**src/rtl/fetch_controller_if.sv**
```systemverilog
// fetch_controller_if: Fetch/hazard/IMEM signal bundle for fetch_controller.
// Rev 1.0
`default_nettype none

interface fetch_controller_if #(
  parameter int WIDTH   = 32,
  parameter int INSTR_W = 32
);
  logic [WIDTH-1:0]   PCF;
  logic [WIDTH-1:0]   PCPlus8F;
  logic               BranchTakenE;
  logic               PCSrcW;
  logic               StallD;
  logic               imem_ack;
  logic [INSTR_W-1:0] imem_rdata;
  logic               imem_req;
  logic [WIDTH-1:0]   imem_addr;
  logic               enablePCFlipFlop;
  logic               InstrValidF;
  logic [INSTR_W-1:0] InstrF;
  logic               FlushD;
  logic               TimeoutErr;

  modport master (
    input  PCF, PCPlus8F, BranchTakenE, PCSrcW, StallD, imem_ack, imem_rdata,
    output imem_req, imem_addr, enablePCFlipFlop, InstrValidF, InstrF, FlushD,
           TimeoutErr
  );

  modport slave (
    output PCF, PCPlus8F, BranchTakenE, PCSrcW, StallD, imem_ack, imem_rdata,
    input  imem_req, imem_addr, enablePCFlipFlop, InstrValidF, InstrF, FlushD,
           TimeoutErr
  );
endinterface

`default_nettype wire

```
**src/rtl/fetch_controller.sv**
```systemverilog
// fetch_controller: sequences Fetch against a variable-latency IMEM (req/ack).
// Rev 1.0
`default_nettype none

module fetch_controller #(
  parameter int WIDTH    = 32,
  parameter int INSTR_W  = 32,
  parameter int MAX_WAIT = 15
) (
  input  wire                 clk,
  input  wire                 reset,
  fetch_controller_if.master  bus
);
  localparam int CW = $clog2(MAX_WAIT + 1);
  localparam logic [CW-1:0] CNT_MAX = CW'(MAX_WAIT);

  typedef enum logic [1:0] {S_IDLE, S_WAIT, S_DISCARD, S_HOLD} state_t;

  state_t             state_q, state_d;
  logic               req_q, req_d;
  logic [WIDTH-1:0]   addr_q, addr_d;
  logic [CW-1:0]      cnt_q, cnt_d;
  logic [INSTR_W-1:0] hold_q, hold_d;
  logic               err_q, err_d;
  logic               redir;
  logic [CW-1:0]      cnt_inc;

  assign redir   = bus.BranchTakenE | bus.PCSrcW;
  assign cnt_inc = (cnt_q == CNT_MAX) ? cnt_q : cnt_q + 1'b1;

  always_comb begin
    state_d = state_q;
    req_d   = req_q;
    addr_d  = addr_q;
    cnt_d   = cnt_q;
    hold_d  = hold_q;
    err_d   = err_q;
    case (state_q)
      S_IDLE: begin
        if (!redir) begin
          addr_d  = bus.PCF;
          req_d   = 1'b1;
          cnt_d   = '0;
          state_d = S_WAIT;
        end
      end
      S_WAIT: begin
        if (bus.imem_ack) begin
          if (redir) begin
            req_d   = 1'b0;
            state_d = S_IDLE;
          end else if (bus.StallD) begin
            hold_d  = bus.imem_rdata;
            req_d   = 1'b0;
            state_d = S_HOLD;
          end else begin
            addr_d = bus.PCPlus8F;
            cnt_d  = '0;
          end
        end else begin
          // A redirect cannot cancel an issued request; wait out its ack.
          if (redir) state_d = S_DISCARD;
          cnt_d = cnt_inc;
        end
      end
      S_DISCARD: begin
        if (bus.imem_ack) begin
          req_d   = 1'b0;
          state_d = S_IDLE;
        end else begin
          cnt_d = cnt_inc;
        end
      end
      S_HOLD: begin
        if (redir) begin
          state_d = S_IDLE;
        end else if (!bus.StallD) begin
          addr_d  = bus.PCPlus8F;
          req_d   = 1'b1;
          cnt_d   = '0;
          state_d = S_WAIT;
        end
      end
      default: state_d = S_IDLE;
    endcase
    if (cnt_d == CNT_MAX) err_d = 1'b1;
  end

  always_ff @(posedge clk) begin
    if (reset) begin
      state_q <= S_IDLE;
      req_q   <= 1'b0;
      addr_q  <= '0;
      cnt_q   <= '0;
      hold_q  <= '0;
      err_q   <= 1'b0;
    end else begin
      state_q <= state_d;
      req_q   <= req_d;
      addr_q  <= addr_d;
      cnt_q   <= cnt_d;
      hold_q  <= hold_d;
      err_q   <= err_d;
    end
  end

  always_comb begin
    bus.FlushD           = 1'b0;
    bus.enablePCFlipFlop = 1'b0;
    bus.InstrValidF      = 1'b0;
    bus.InstrF           = '0;
    if (!reset) begin
      bus.FlushD           = redir;
      bus.InstrF           = (state_q == S_HOLD) ? hold_q : bus.imem_rdata;
      bus.InstrValidF      = !redir && ((state_q == S_WAIT && bus.imem_ack) ||
                                        state_q == S_HOLD);
      bus.enablePCFlipFlop = redir ||
                             (state_q == S_WAIT && bus.imem_ack && !bus.StallD) ||
                             (state_q == S_HOLD && !bus.StallD);
    end
  end

  assign bus.imem_req   = req_q;
  assign bus.imem_addr  = addr_q;
  assign bus.TimeoutErr = err_q;
endmodule

`default_nettype wire

```
**src/flat_wrapper.sv**
```systemverilog
// flat-port wrapper written by rule: the top's interface ports become plain ports
module fetch_controller_flat 
#(
  parameter int WIDTH    = 32,
  parameter int INSTR_W  = 32,
  parameter int MAX_WAIT = 15
)
  (clk, reset, bus_PCF, bus_PCPlus8F, bus_BranchTakenE, bus_PCSrcW, bus_StallD, bus_imem_ack, bus_imem_rdata, bus_imem_req, bus_imem_addr, bus_enablePCFlipFlop, bus_InstrValidF, bus_InstrF, bus_FlushD, bus_TimeoutErr);
  fetch_controller_if #(.WIDTH(WIDTH), .INSTR_W(INSTR_W)) bus_i ();
  input  wire clk;
  input  wire reset;
  input wire logic [$bits(bus_i.PCF)-1:0] bus_PCF;
  input wire logic [$bits(bus_i.PCPlus8F)-1:0] bus_PCPlus8F;
  input wire logic [$bits(bus_i.BranchTakenE)-1:0] bus_BranchTakenE;
  input wire logic [$bits(bus_i.PCSrcW)-1:0] bus_PCSrcW;
  input wire logic [$bits(bus_i.StallD)-1:0] bus_StallD;
  input wire logic [$bits(bus_i.imem_ack)-1:0] bus_imem_ack;
  input wire logic [$bits(bus_i.imem_rdata)-1:0] bus_imem_rdata;
  output wire logic [$bits(bus_i.imem_req)-1:0] bus_imem_req;
  output wire logic [$bits(bus_i.imem_addr)-1:0] bus_imem_addr;
  output wire logic [$bits(bus_i.enablePCFlipFlop)-1:0] bus_enablePCFlipFlop;
  output wire logic [$bits(bus_i.InstrValidF)-1:0] bus_InstrValidF;
  output wire logic [$bits(bus_i.InstrF)-1:0] bus_InstrF;
  output wire logic [$bits(bus_i.FlushD)-1:0] bus_FlushD;
  output wire logic [$bits(bus_i.TimeoutErr)-1:0] bus_TimeoutErr;
  assign bus_i.PCF = bus_PCF;
  assign bus_i.PCPlus8F = bus_PCPlus8F;
  assign bus_i.BranchTakenE = bus_BranchTakenE;
  assign bus_i.PCSrcW = bus_PCSrcW;
  assign bus_i.StallD = bus_StallD;
  assign bus_i.imem_ack = bus_imem_ack;
  assign bus_i.imem_rdata = bus_imem_rdata;
  assign bus_imem_req = bus_i.imem_req;
  assign bus_imem_addr = bus_i.imem_addr;
  assign bus_enablePCFlipFlop = bus_i.enablePCFlipFlop;
  assign bus_InstrValidF = bus_i.InstrValidF;
  assign bus_InstrF = bus_i.InstrF;
  assign bus_FlushD = bus_i.FlushD;
  assign bus_TimeoutErr = bus_i.TimeoutErr;
  fetch_controller #(.WIDTH(WIDTH), .INSTR_W(INSTR_W), .MAX_WAIT(MAX_WAIT)) u_core (.clk(clk), .reset(reset), .bus(bus_i));
endmodule
```
**config.mk**
```make
export PLATFORM = ihp-sg13g2
export DESIGN_NAME = fetch_controller_flat
export DESIGN_NICKNAME = d
export VERILOG_FILES = /design/src/rtl/fetch_controller_if.sv /design/src/rtl/fetch_controller.sv /design/src/flat_wrapper.sv
export SDC_FILE = /design/constraint.sdc
export NUM_CORES = 1
export LEC_CHECK = 0
export ABC_CLOCK_PERIOD_IN_PS = 1000
export BUFFER_PORTS_ARGS = -buffer_cell sg13g2_buf_2
export CAP_MARGIN = 5
export CORE_UTILIZATION = 47
export DETAILED_ROUTE_END_ITERATION = 6
export PLACE_DENSITY_LB_ADDON = 0.12
export SYNTH_ARGS = -nofsm -noshare
export SYNTH_HDL_FRONTEND = slang
export SYNTH_SLANG_ARGS = --single-unit
export TNS_END_PERCENT = 30
```
**constraint.sdc**
```tcl
create_clock -name clk -period 1 [get_ports clk]
set_input_delay 0.2 -clock clk [delete_from_list [all_inputs] [get_ports clk]]
set_output_delay 0.2 -clock clk [all_outputs]
set_load 0.005 [all_outputs]
```
==> impl_results.md, run 1 <==
- Vias in the first global route: 4671
- Post-route total power: 6780 µW
- Failing checks: fanout limit, setup timing
- GPL Wtd Cong: 0.536
- Initial detailed-routing violation count: ~160
- Tap Count: 0
- Metal3 wire length: 7970 µm
- #FFs+latches synth: 72
- Yosys warnings: 1
- Mapped Area: 7740 µm²
- RSZ-0062 raised after global routing: true
- Vias/cell: 5.06
- CTS buffer count: 17
- CP Class: reg2out
- Leak: approximately 0.35 µW
- CP peak stage delay: between 200 and 250 ps
- Final Cycle Share: 131%
- Max-fanout violation count: 1
- Netlist cell types: 30
- Drt pass-1 iters: 5
- Worst setup margin: -308 ps
- Die H: about 160 µm
- Worst Skew: 6.42 ps
- CP Launch Type: register
- Core Region: between 15000 and 20000 µm²
- Max Cap Violations: 0
- Syn Inst Count: 540
- DRT Metal2 WL: roughly 10000 µm
- Final Hold Viols: 0
- Synth Flop Type: dfrbpq_1
- First-pass GRT wire length: 29400 µm
- Largest net degree at the start of global routing: 17
- Worst IR drop on VDD: ~0.0086 V
- H-tree depth: 4
- Io pins: 171
- # hold bufs at CTS: 0
- Clk sinks: 72
- Final #Nets: approximately 980
- Share of cells above drive strength 1: 46.2%
- Grt ovf: 0
- Min-delay worst type: in2reg
- DIE WIDTH: 163 µm
- Die Area: approximately 27000 µm²
- DP Cell Count: 843
- Slowest cell on crit path: dfrbpq_2
- Commonest cells post-synth: 106 x nand2_1, 104 x a21oi_1, 72 x dfrbpq_1, 69 x nor2_1, 35 x and2_1
- Sequential cell area: 3530 µm²
- Initial Util: 48.6%
- Antenna Violating Nets Remaining: 0
- Multi-input gate area: 4120 µm²
- CTS tree: built
- Initial antenna violation count: 0
- Worst slew pin tran: 225 ps
- CTS clk-pin slew, worst paths: 30 ps
- Routed length on Metal4: 497 µm
- Number of port buffers: 170
- Largest fanout on the critical path: 8
- Total Routing Usage GR: under 10%
- DR WL/cell: 21.4 µm
- Peak Freq: 0.765 GHz
- Final Critical Period: 1310 ps
- Fill count: 730
- DRC: 0
- Number of diodes: 0
- CTS Buffer Depth: 2
- Crit end category: primary output
- Synth Area per Inst: 14.3 µm²
- Final setup TNS: -16370 ps
- Fin util: 74.3%
- Top cell type's share of synthesized area: a little under half
- Status: complete, but fails checks
- Final non-filler cell total: 879
- Routed via count: 4451
- Worst slew margin: around 91%
- Hpwl dp: 15300 µm
- Final setup violating endpoints: 103
- Clock latency on the worst-skew pair: 330 ps
- CP cell instances: and2_2, buf_8, buf_16, nand2_2, a21oi_2, buf_2
- Post-synthesis sequential area ratio: 45.6%
- Post-route cell area: roughly 12000 µm²
- Layout area overhead: 52.9%
- DRT Wirelength: 18800 µm
- Synth top area cells: dfrbpq_1 46%, a21oi_1 12%, nand2_1 9.9%
- WP data required: 800 ps
- Pwr dens: 573 nW/µm²
- Placed Instance Area: 10600 µm²
- Arr. time, crit path: 1110 ps
- FP Rows: 33
- Yosys top cell by area: dfrbpq_1
- Pins Over Slew Limit: 0
- Clock Root Buffer: buf_4
- Most common cell in the netlist: nand2_1
## cell type report
type,count,share of cell area [%]
Multi-Input combinational cell,416,34.8
Sequential cell,72,29.8
Timing Repair Buffer,288,27.0
Tie cell,72,4.42
Clock buffer,17,3.31
Clock inverter,8,0.368
Inverter,6,0.276
## final timing paths
path | start | endpoint | slack, ps | cells after the start
setup reg to reg | u_core.state_q[1] | u_core.bus.TimeoutErr | -180 | 7
hold reg to reg | u_core.bus.imem_addr[28] | u_core.bus.imem_addr[28] | 300 | 2
hold / removal | bus_imem_rdata[29] | u_core.hold_q[29] | 50 | 3
setup / recovery | u_core.state_q[1] | bus_InstrF[17] | -310 | 6
## flip-flops by register name (all words and copies together) (netlist names)
register / flops
u_core.bus.TimeoutErr: 1
u_core.bus.imem_addr: 32
u_core.bus.imem_req: 1
u_core.cnt_q: 4
u_core.hold_q: 32
u_core.state_q: 2
## per-stage QoR
| step | hold WS [ps] | worst slack, ps |
|---|---|---|
| 5_1_grt | 20.6 | -394 |
| 4_1_cts | 29.8 | -328 |
| 6_report | 48.9 | -308 |
| 2_1_floorplan | 260 | -79.0 |
| 3_5_place_dp | 292 | -156 |
| 3_3_place_gp | 284 | -129 |
## cell usage in the layout, fill, tap and decap left out, types with 2 or more instances in the layout
master	netlist	layout
a21oi_1	104	73
a21oi_2	30	61
a221oi_1	3	3
a22oi_1	4	4
and2_1	35	34
buf_1	28	54
buf_16	0	5
buf_2	8	188
buf_4	6	12
buf_8	3	46
dfrbpq_1	72	70
dfrbpq_2	0	2
inv_1	6	14
nand2_1	106	56
nand2_2	30	80
nand2b_1	4	4
nand3_1	3	3
nor2_1	69	63
nor2_2	2	8
nor2b_1	2	2
nor3_1	4	3
nor3_2	1	2
nor4_1	2	2
o21ai_1	9	9
or2_1	2	2
tiehi	1	72
## metal layers
layer | up-vias | track usage, % | part of all wire [%]
Metal1 | 2438 | - | -
Metal2 | 1938 | 24.2 | 55
Metal3 | 75 | 14.6 | 42
Metal4 | 0 | 0.240 | 2.6
Metal5 | - | 0 | 0
## logic make-up (layout without fill, tap and decap cells)
group,count (synthesis),after routing,share of synthesized area (%)
compound gates,150,150,20.0
xor+xnor,1,1,0.188
buf+inv,51,319,6.03
flops,72,72,45.6
other cells,1,72,0.0938
simple gates,265,265,28.1
## worst max-delay path: cells and delay by family (launching register included)
kind,cells,cell delay [ps]
AND/OR/NAND/NOR,2,200
flip-flops,1,220
buffers and inverters,3,280
AO/OA/AOI/OAI,1,80
## power by group
| part | internal (µW) | switching, µW |
|---|---|---|
| Clock | 1230 | 796 |
| Combinational | 372 | 373 |
| Sequential | 3990 | 26.1 |
## repair_timing
action	4_1_cts	5_1_grt
pin swaps	25	26
gates resized for setup	76	57
setup endpoints to repair	103	104
setup buffers	6	5
(Power assumes the default switching activity.)
==> inputs of run 2 (changes only) <==
--- a/config.mk
+++ b/config.mk
@@ -5,12 +5,14 @@
 export SDC_FILE = /design/constraint.sdc
 export NUM_CORES = 1
 export LEC_CHECK = 0
+export ABC_AREA = 1
 export ABC_CLOCK_PERIOD_IN_PS = 1000
 export BUFFER_PORTS_ARGS = -buffer_cell sg13g2_buf_2
 export CAP_MARGIN = 5
-export CORE_UTILIZATION = 47
+export CORE_UTILIZATION = 46
 export DETAILED_ROUTE_END_ITERATION = 6
 export PLACE_DENSITY_LB_ADDON = 0.12
+export RECOVER_POWER = 50
 export SYNTH_ARGS = -nofsm -noshare
 export SYNTH_HDL_FRONTEND = slang
 export SYNTH_SLANG_ARGS = --single-unit
==> run 2 against run 1 <==
Net effect:
- the flow still finishes with violations (fanout limit, setup timing)
- via count fell by 5.1%
- global-route usage is 0.32 points lower
- maximum frequency is 1.9% higher
- die area shrank 1.8%
- wire length fell by 6.6%
- combinational power increased to 5.2 times the previous value
- hold slack better by 33 ps
- synthesized area shrank 4.4%
- clock skew is 2.3 ps lower
- largest power group unchanged
==> impl_results.md, run 2 <==
- Status: complete, but fails checks
- Failing checks: fanout limit, setup timing
- Largest net degree at the start of global routing: 17
- Antenna Violating Nets Remaining: 0
- Buf/Inv on CP: 4
- Grt ovf: 0
- Netlist cell types: 21
- WHS Endpoint: u_core.hold_q[26]
- Most common cell in the netlist: a21oi_1
- FF-to-FF setup slack: -220 ps
- Die Area: approximately 26000 µm²
- Max-fanout violation count: 1
- DRT Wirelength: approximately 18000 µm
- DIE WIDTH: 162 µm
- Worst slew margin: 92.5%
- Flop pwr share: 44.8%
- Routed via count: approximately 4200
- Initial detailed-routing violation count: between 150 and 200
- Yosys top cell by area: dfrbpq_1
- First-pass GRT wire length: 27800 µm
- Fin util: between 60% and 70%
- Number of diodes: 0
- Mapped Area: around 7400 µm²
- Layout area overhead: 48.1%
- RSZ-0062 raised after global routing: true
- Core Region: 15700 µm²
- WP data required: around 800 ps
- Clock latency on the worst-skew pair: about 330 ps
- Final Hold Viols: 0
- Largest fanout on the critical path: 3
- Hold wc startpoint: bus_imem_rdata[26]
- #FFs+latches synth: 72
- DR WL/cell: ~21 µm
- Worst Skew: about 4.1 ps
- Post-synthesis sequential area ratio: a little under half
- Peak Freq: approximately 0.78 GHz
- Final Critical Period: roughly 1300 ps
- CTS tree: built
- Arr. time, crit path: between 1000 and 1500 ps
- Slowest cell on crit path: dfrbpq_2
- Top cell type's share of synthesized area: 47.7%
- Share of cells above drive strength 1: about 34%
- # hold bufs at CTS: 0
- Clock Power Share: 18.9%
- Vias/cell: a little over 5
- Synth Area per Inst: 15.3 µm²
- Initial antenna violation count: 0
- CTS Buffer Depth: 2
- Switching fraction of total power: 27.3%
- Io pins: 171
- Hold depth: 3
- Hold WS: 81.6 ps
- Worst IR drop on VDD: between 0.02 and 0.025 V
- Final Cycle Share: 128%
- GPL Wtd Cong: ~0.58
- Int Power: just under 8000 µW
- Vias in the first global route: between 4000 and 5000
- Crit end category: primary output
- CP Class: reg2out
- Synth Flop Type: dfrbpq_1
- Number of port buffers: 170
- Post-route total power: 10700 µW
- DRC: 0
- Die H: 162 µm
- Initial Util: 47.0%
- Final #Nets: 936
- Syn Inst Count: 483
- Most frequent cells in the layout: 180 x buf_2, 105 x o21ai_1, 102 x a21oi_1
- Tap Count: 0
- Clk sinks: 72
- FP Rows: 33
- CP cell instances: buf_1, nand2_2, buf_1, nand2_1, buf_2, nand3_1, nand2b_1, buf_2
- Cell family with most CP delay: buffers and inverters
- Worst setup margin: -283 ps
- Dpl ws: -151 ps
- CTS clk-pin slew, worst paths: 30 ps
- P_sw: 2920 µW
- Total Routing Usage GR: 9.16%
- Commonest non-fill, non-tap cell in the layout: buf_2
- R2r startpoint: u_core.state_q[1]
- Min-delay worst type: in2reg
- Combinational share of power: 36.3%
- Commonest cells post-synth: 109 x a21oi_1, 105 x o21ai_1, 72 x dfrbpq_1, 41 x inv_1, 36 x nor2b_1
- Final setup violating endpoints: 105
- Worst r2r dst: u_core.bus.imem_addr[9]
- Clock Root Buffer: buf_4
- Max Cap Violations: 0
- CP peak stage delay: around 200 ps
- Reg2Reg Depth: 11
- CTS buffer count: 17
- H-tree depth: 4
- Leak: roughly 0.37 µW
- CP Launch Type: register
- Yosys warnings: 1
- Pwr dens: around 980 nW/µm²
- Drt pass-1 iters: 4
- Pins Over Slew Limit: 0
- WP depth: 8
- Worst slew pin tran: 189 ps
- Synth top area cells: dfrbpq_1 48%, a21oi_1 13%, o21ai_1 13%
- Hpwl dp: 14500 µm
-- run 2: changes by cell type after synthesis, sizes merged, moves of 6 or more --
cell   before  now
buf        45   39
inv         6   44
nor2       71    7
o21ai       9  105
nor2b       2   36
and2       35    0
nand2     136   32
-- run 2: final cells by class --
type                       instances  area (µm²)
clock inverter                     8        43.5
fill                             822        4790
sequential                        72        3530
tie                               72         523
multi-input combinational        327        3130
clock buffer                      17         392
timing repair buffer             300        3090
inverter                          44         254
-- run 2: worst max path at each step --
stage                 startpoint                        to
6_report       u_core.state_q[0]      bus_enablePCFlipFlop
5_1_grt        u_core.state_q[0]             bus_InstrF[3]
4_1_cts        u_core.state_q[0]             bus_InstrF[3]
3_5_place_dp    bus_BranchTakenE   u_core.bus.imem_addr[8]
3_3_place_gp    bus_BranchTakenE         u_core.hold_q[22]
2_1_floorplan   bus_BranchTakenE  u_core.bus.imem_addr[12]
-- run 2: per-layer routing --
layer	up-vias	global-route usage, %	wire length [µm]
Metal1	2346	-	-
Metal2	1819	23.4	9440
Metal3	59	14.3	7840
Metal4	0	0	293
Metal5	-	0	0
-- run 2: power by group through the flow --
stage	clock, µW	sequential (µW)	combinational (µW)
floorplan	0	4810	2110
global placement	0	4830	3590
detailed placement	0	4850	3700
CTS	2070	4800	3870
global route	2190	4830	4280
finish	2020	4790	3880
-- run 2: timing repair --
item | CTS | global route
pin swaps | 1 | 0
endpoints found under the hold margin | 0 | 0
resized for setup | 24 | 11
endpoints found under the setup margin | 104 | 106
setup buffers | 6 | 1
-- run 2: cell families (layout without fill, tap and decap cells) --
| family | after synthesis | in the layout | share of synthesized area (%) |
|---|---|---|---|
| other | 1 | 72 | 0.0981 |
| buffers and inverters | 83 | 369 | 10.6 |
| AO/OA/AOI/OAI | 242 | 242 | 31.7 |
| flip-flops | 72 | 72 | 47.7 |
| AND/OR/NAND/NOR | 85 | 85 | 9.88 |
-- run 2: worst reg2reg max path: cells and delay by family (launching register included) --
kind	cells	stage delay, ps
buffers and inverters	5	420
and+or+nand+nor	4	330
DFF	1	200
AOI/OAI and AO/OA	2	150
-- run 2: through the flow --
step,TNS (ps),area (µm²),cells
after global placement,-8380,10300,808
after floorplan,-815,7910,554
final,-17640,11000,840
after CTS,-18620,10900,839
after global routing,-29020,11000,840
after detailed placement,-10020,10300,808
==> inputs of run 3 (changes only) <==
--- a/config.mk
+++ b/config.mk
@@ -11,8 +11,11 @@
 export CAP_MARGIN = 5
 export CORE_UTILIZATION = 46
 export DETAILED_ROUTE_END_ITERATION = 6
+export GPL_TIMING_DRIVEN = 0
 export PLACE_DENSITY_LB_ADDON = 0.12
 export RECOVER_POWER = 50
+export SKIP_CTS_REPAIR_TIMING = 1
+export SLEW_MARGIN = 20
 export SYNTH_ARGS = -nofsm -noshare
 export SYNTH_HDL_FRONTEND = slang
 export SYNTH_SLANG_ARGS = --single-unit
==> run 3 against run 2 <==
Net effect:
- the flow still finishes with violations (fanout limit, setup timing)
- cell count shrank 3.3%
- cell area grew 1.9%
- first-iteration DRC count grew 58%
- utilization grew 1.3 points
- power grew 10%
- largest cell class unchanged
- largest power group is now combinational cells
- highest routed layer is now Metal5
==> impl_results.md, run 3 (same netlist as run 2, synthesis figures left out) <==
- Status: complete, but fails checks
- Failing checks: fanout limit, setup timing
- Final setup violating endpoints: between 100 and 150
- DR WL/cell: between 20 and 25 µm
- Cell family with most CP delay: buffers and inverters
- Fill count: between 700 and 800
- Most frequent cells in the layout: 172 x buf_2, 105 x o21ai_1, 103 x a21oi_1
- Max Cap Violations: 0
- Layout area overhead: 51.0%
- Pwr dens: 1050 nW/µm²
- DRC: 0
- Grt ovf: 0
- R2r startpoint: u_core.state_q[0]
- First-pass GRT wire length: approximately 28000 µm
- Vias in the first global route: roughly 4300
- Critical Path Source: u_core.state_q[0]
- FF-to-FF setup slack: -310 ps
- Hold wc startpoint: reset
- Share of cells above drive strength 1: roughly 36%
- Clock latency on the worst-skew pair: 340 ps
- H-tree depth: 4
- Largest fanout on the critical path: 8
- CP Class: reg2out
- Commonest non-fill, non-tap cell in the layout: buf_2
- Final Hold Viols: 0
- Antenna Violating Nets Remaining: 0
- FP Rows: 33
- Pins Over Slew Limit: 0
- WP data required: 800 ps
- Worst slew pin tran: 269 ps
- Peak Freq: 0.666 GHz
- Die H: 162 µm
- Initial antenna violation count: 0
- Initial Util: 47.0%
- Die Area: 26200 µm²
- Cell mode on critical path: buf_8
- Core Region: 15700 µm²
- Final Cycle Share: 150%
- Worst setup margin: -501 ps
- Final Critical Period: 1500 ps
- Max-fanout violation count: 1
- Largest net degree at the start of global routing: 17
- Min-delay worst type: in2reg
- Dpl ws: -711 ps
- CP Launch Type: register
- Drt pass-1 iters: 4
- Placed Instance Area: 9740 µm²
- Vias/cell: 5.31
- CP peak stage delay: 190 ps
- CTS tree: built
- CTS Buffer Depth: 2
- Clock Root Buffer: buf_4
- Number of diodes: 0
- DRT Wirelength: 19700 µm
- Worst Skew: ~5.7 ps
- Initial detailed-routing violation count: between 200 and 300
- Post-route cell area: 11200 µm²
- Fin util: 70.9%
- Tap Count: 0
- Arr. time, crit path: 1300 ps
- CTS buffer count: 17
- Slowest cell on crit path: dfrbpq_1
- Sequential cell area: about 3500 µm²
- Number of port buffers: 170
- Routed via count: 4308
- Clk sinks: 72
- Crit end category: primary output
- DIE WIDTH: 162 µm
- Worst slew margin: 89.3%
- Leak: 0.376 µW
- Post-route total power: 11800 µW
- Total Routing Usage GR: under 10%
- Final #Nets: roughly 910
- Multi-input gate area: about 3100 µm²
- Io pins: 171
- Hpwl dp: 15700 µm
- Worst IR drop on VDD: 0.0237 V
- GPL Wtd Cong: approximately 0.58
- Buf/Inv on CP: 7
- CTS clk-pin slew, worst paths: 40 ps
- RSZ-0062 raised after global routing: true
- CP cell instances: buf_8, nand2_2, inv_2, buf_8, buf_16, buf_8, buf_16, o21ai_1, a21oi_1, buf_2
-- run 3: cell count changes in the layout (fill, tap and decap cells not counted), moves of 2 or more --
cell | previous run | this run
buf_4 | 7 | 10
buf_16 | 3 | 13
inv_1 | 48 | 45
buf_2 | 180 | 172
buf_1 | 85 | 50
buf_8 | 42 | 44
inv_2 | 2 | 6
-- run 3: power by group --
part	switching (µW)	internal, µW
registers	163	4630
clock network	824	1230
logic	2220	2690
-- run 3: worst reg2reg max path, stage by stage (launching register included) --
cell      delay (ps)
dfrbpq_1         190
buf_8             80
buf_1             70
inv_2             30
nand2_2           40
nand2_2           70
nand2_2           40
nand3_1          150
inv_4             60
buf_16            80
buf_8             70
buf_16            70
buf_16            70
o21ai_1           70
a21oi_2           70
-- run 3: routing by layer --
layer / GRT usage [%] / wire [µm] / up-vias
Metal5: 0 / 20 / -
Metal4: 0.174 / 531 / 2
Metal3: 15.3 / 8510 / 102
Metal2: 24.3 / 10600 / 1916
Metal1: - / - / 2288
-- run 3: worst paths after layout --
path	endpoint	cells past startpoint
setup / recovery	bus_InstrF[26]	10
hold / removal	u_core.cnt_q[2]	2
setup reg to reg	u_core.bus.imem_addr[19]	14
hold reg to reg	u_core.hold_q[0]	2
-- run 3: final cells by class --
type | count | area share [%]
multi-input combinational | 327 | 28.0
inverter | 44 | 2.29
clock buffer | 17 | 3.51
tie | 72 | 4.68
sequential | 72 | 31.6
buffer | 37 | 5.30
timing repair buffer | 235 | 24.3
clock inverter | 8 | 0.390
-- run 3: metrics by stage --
stage               hold slack, ps  instances  TNS, ps
floorplan                      253        554     -815
global placement               279        724   -20080
detailed placement             284        763   -50290
CTS                           38.0        788   -58320
global route                  43.7        812   -36000
finish                        58.2        812   -26280
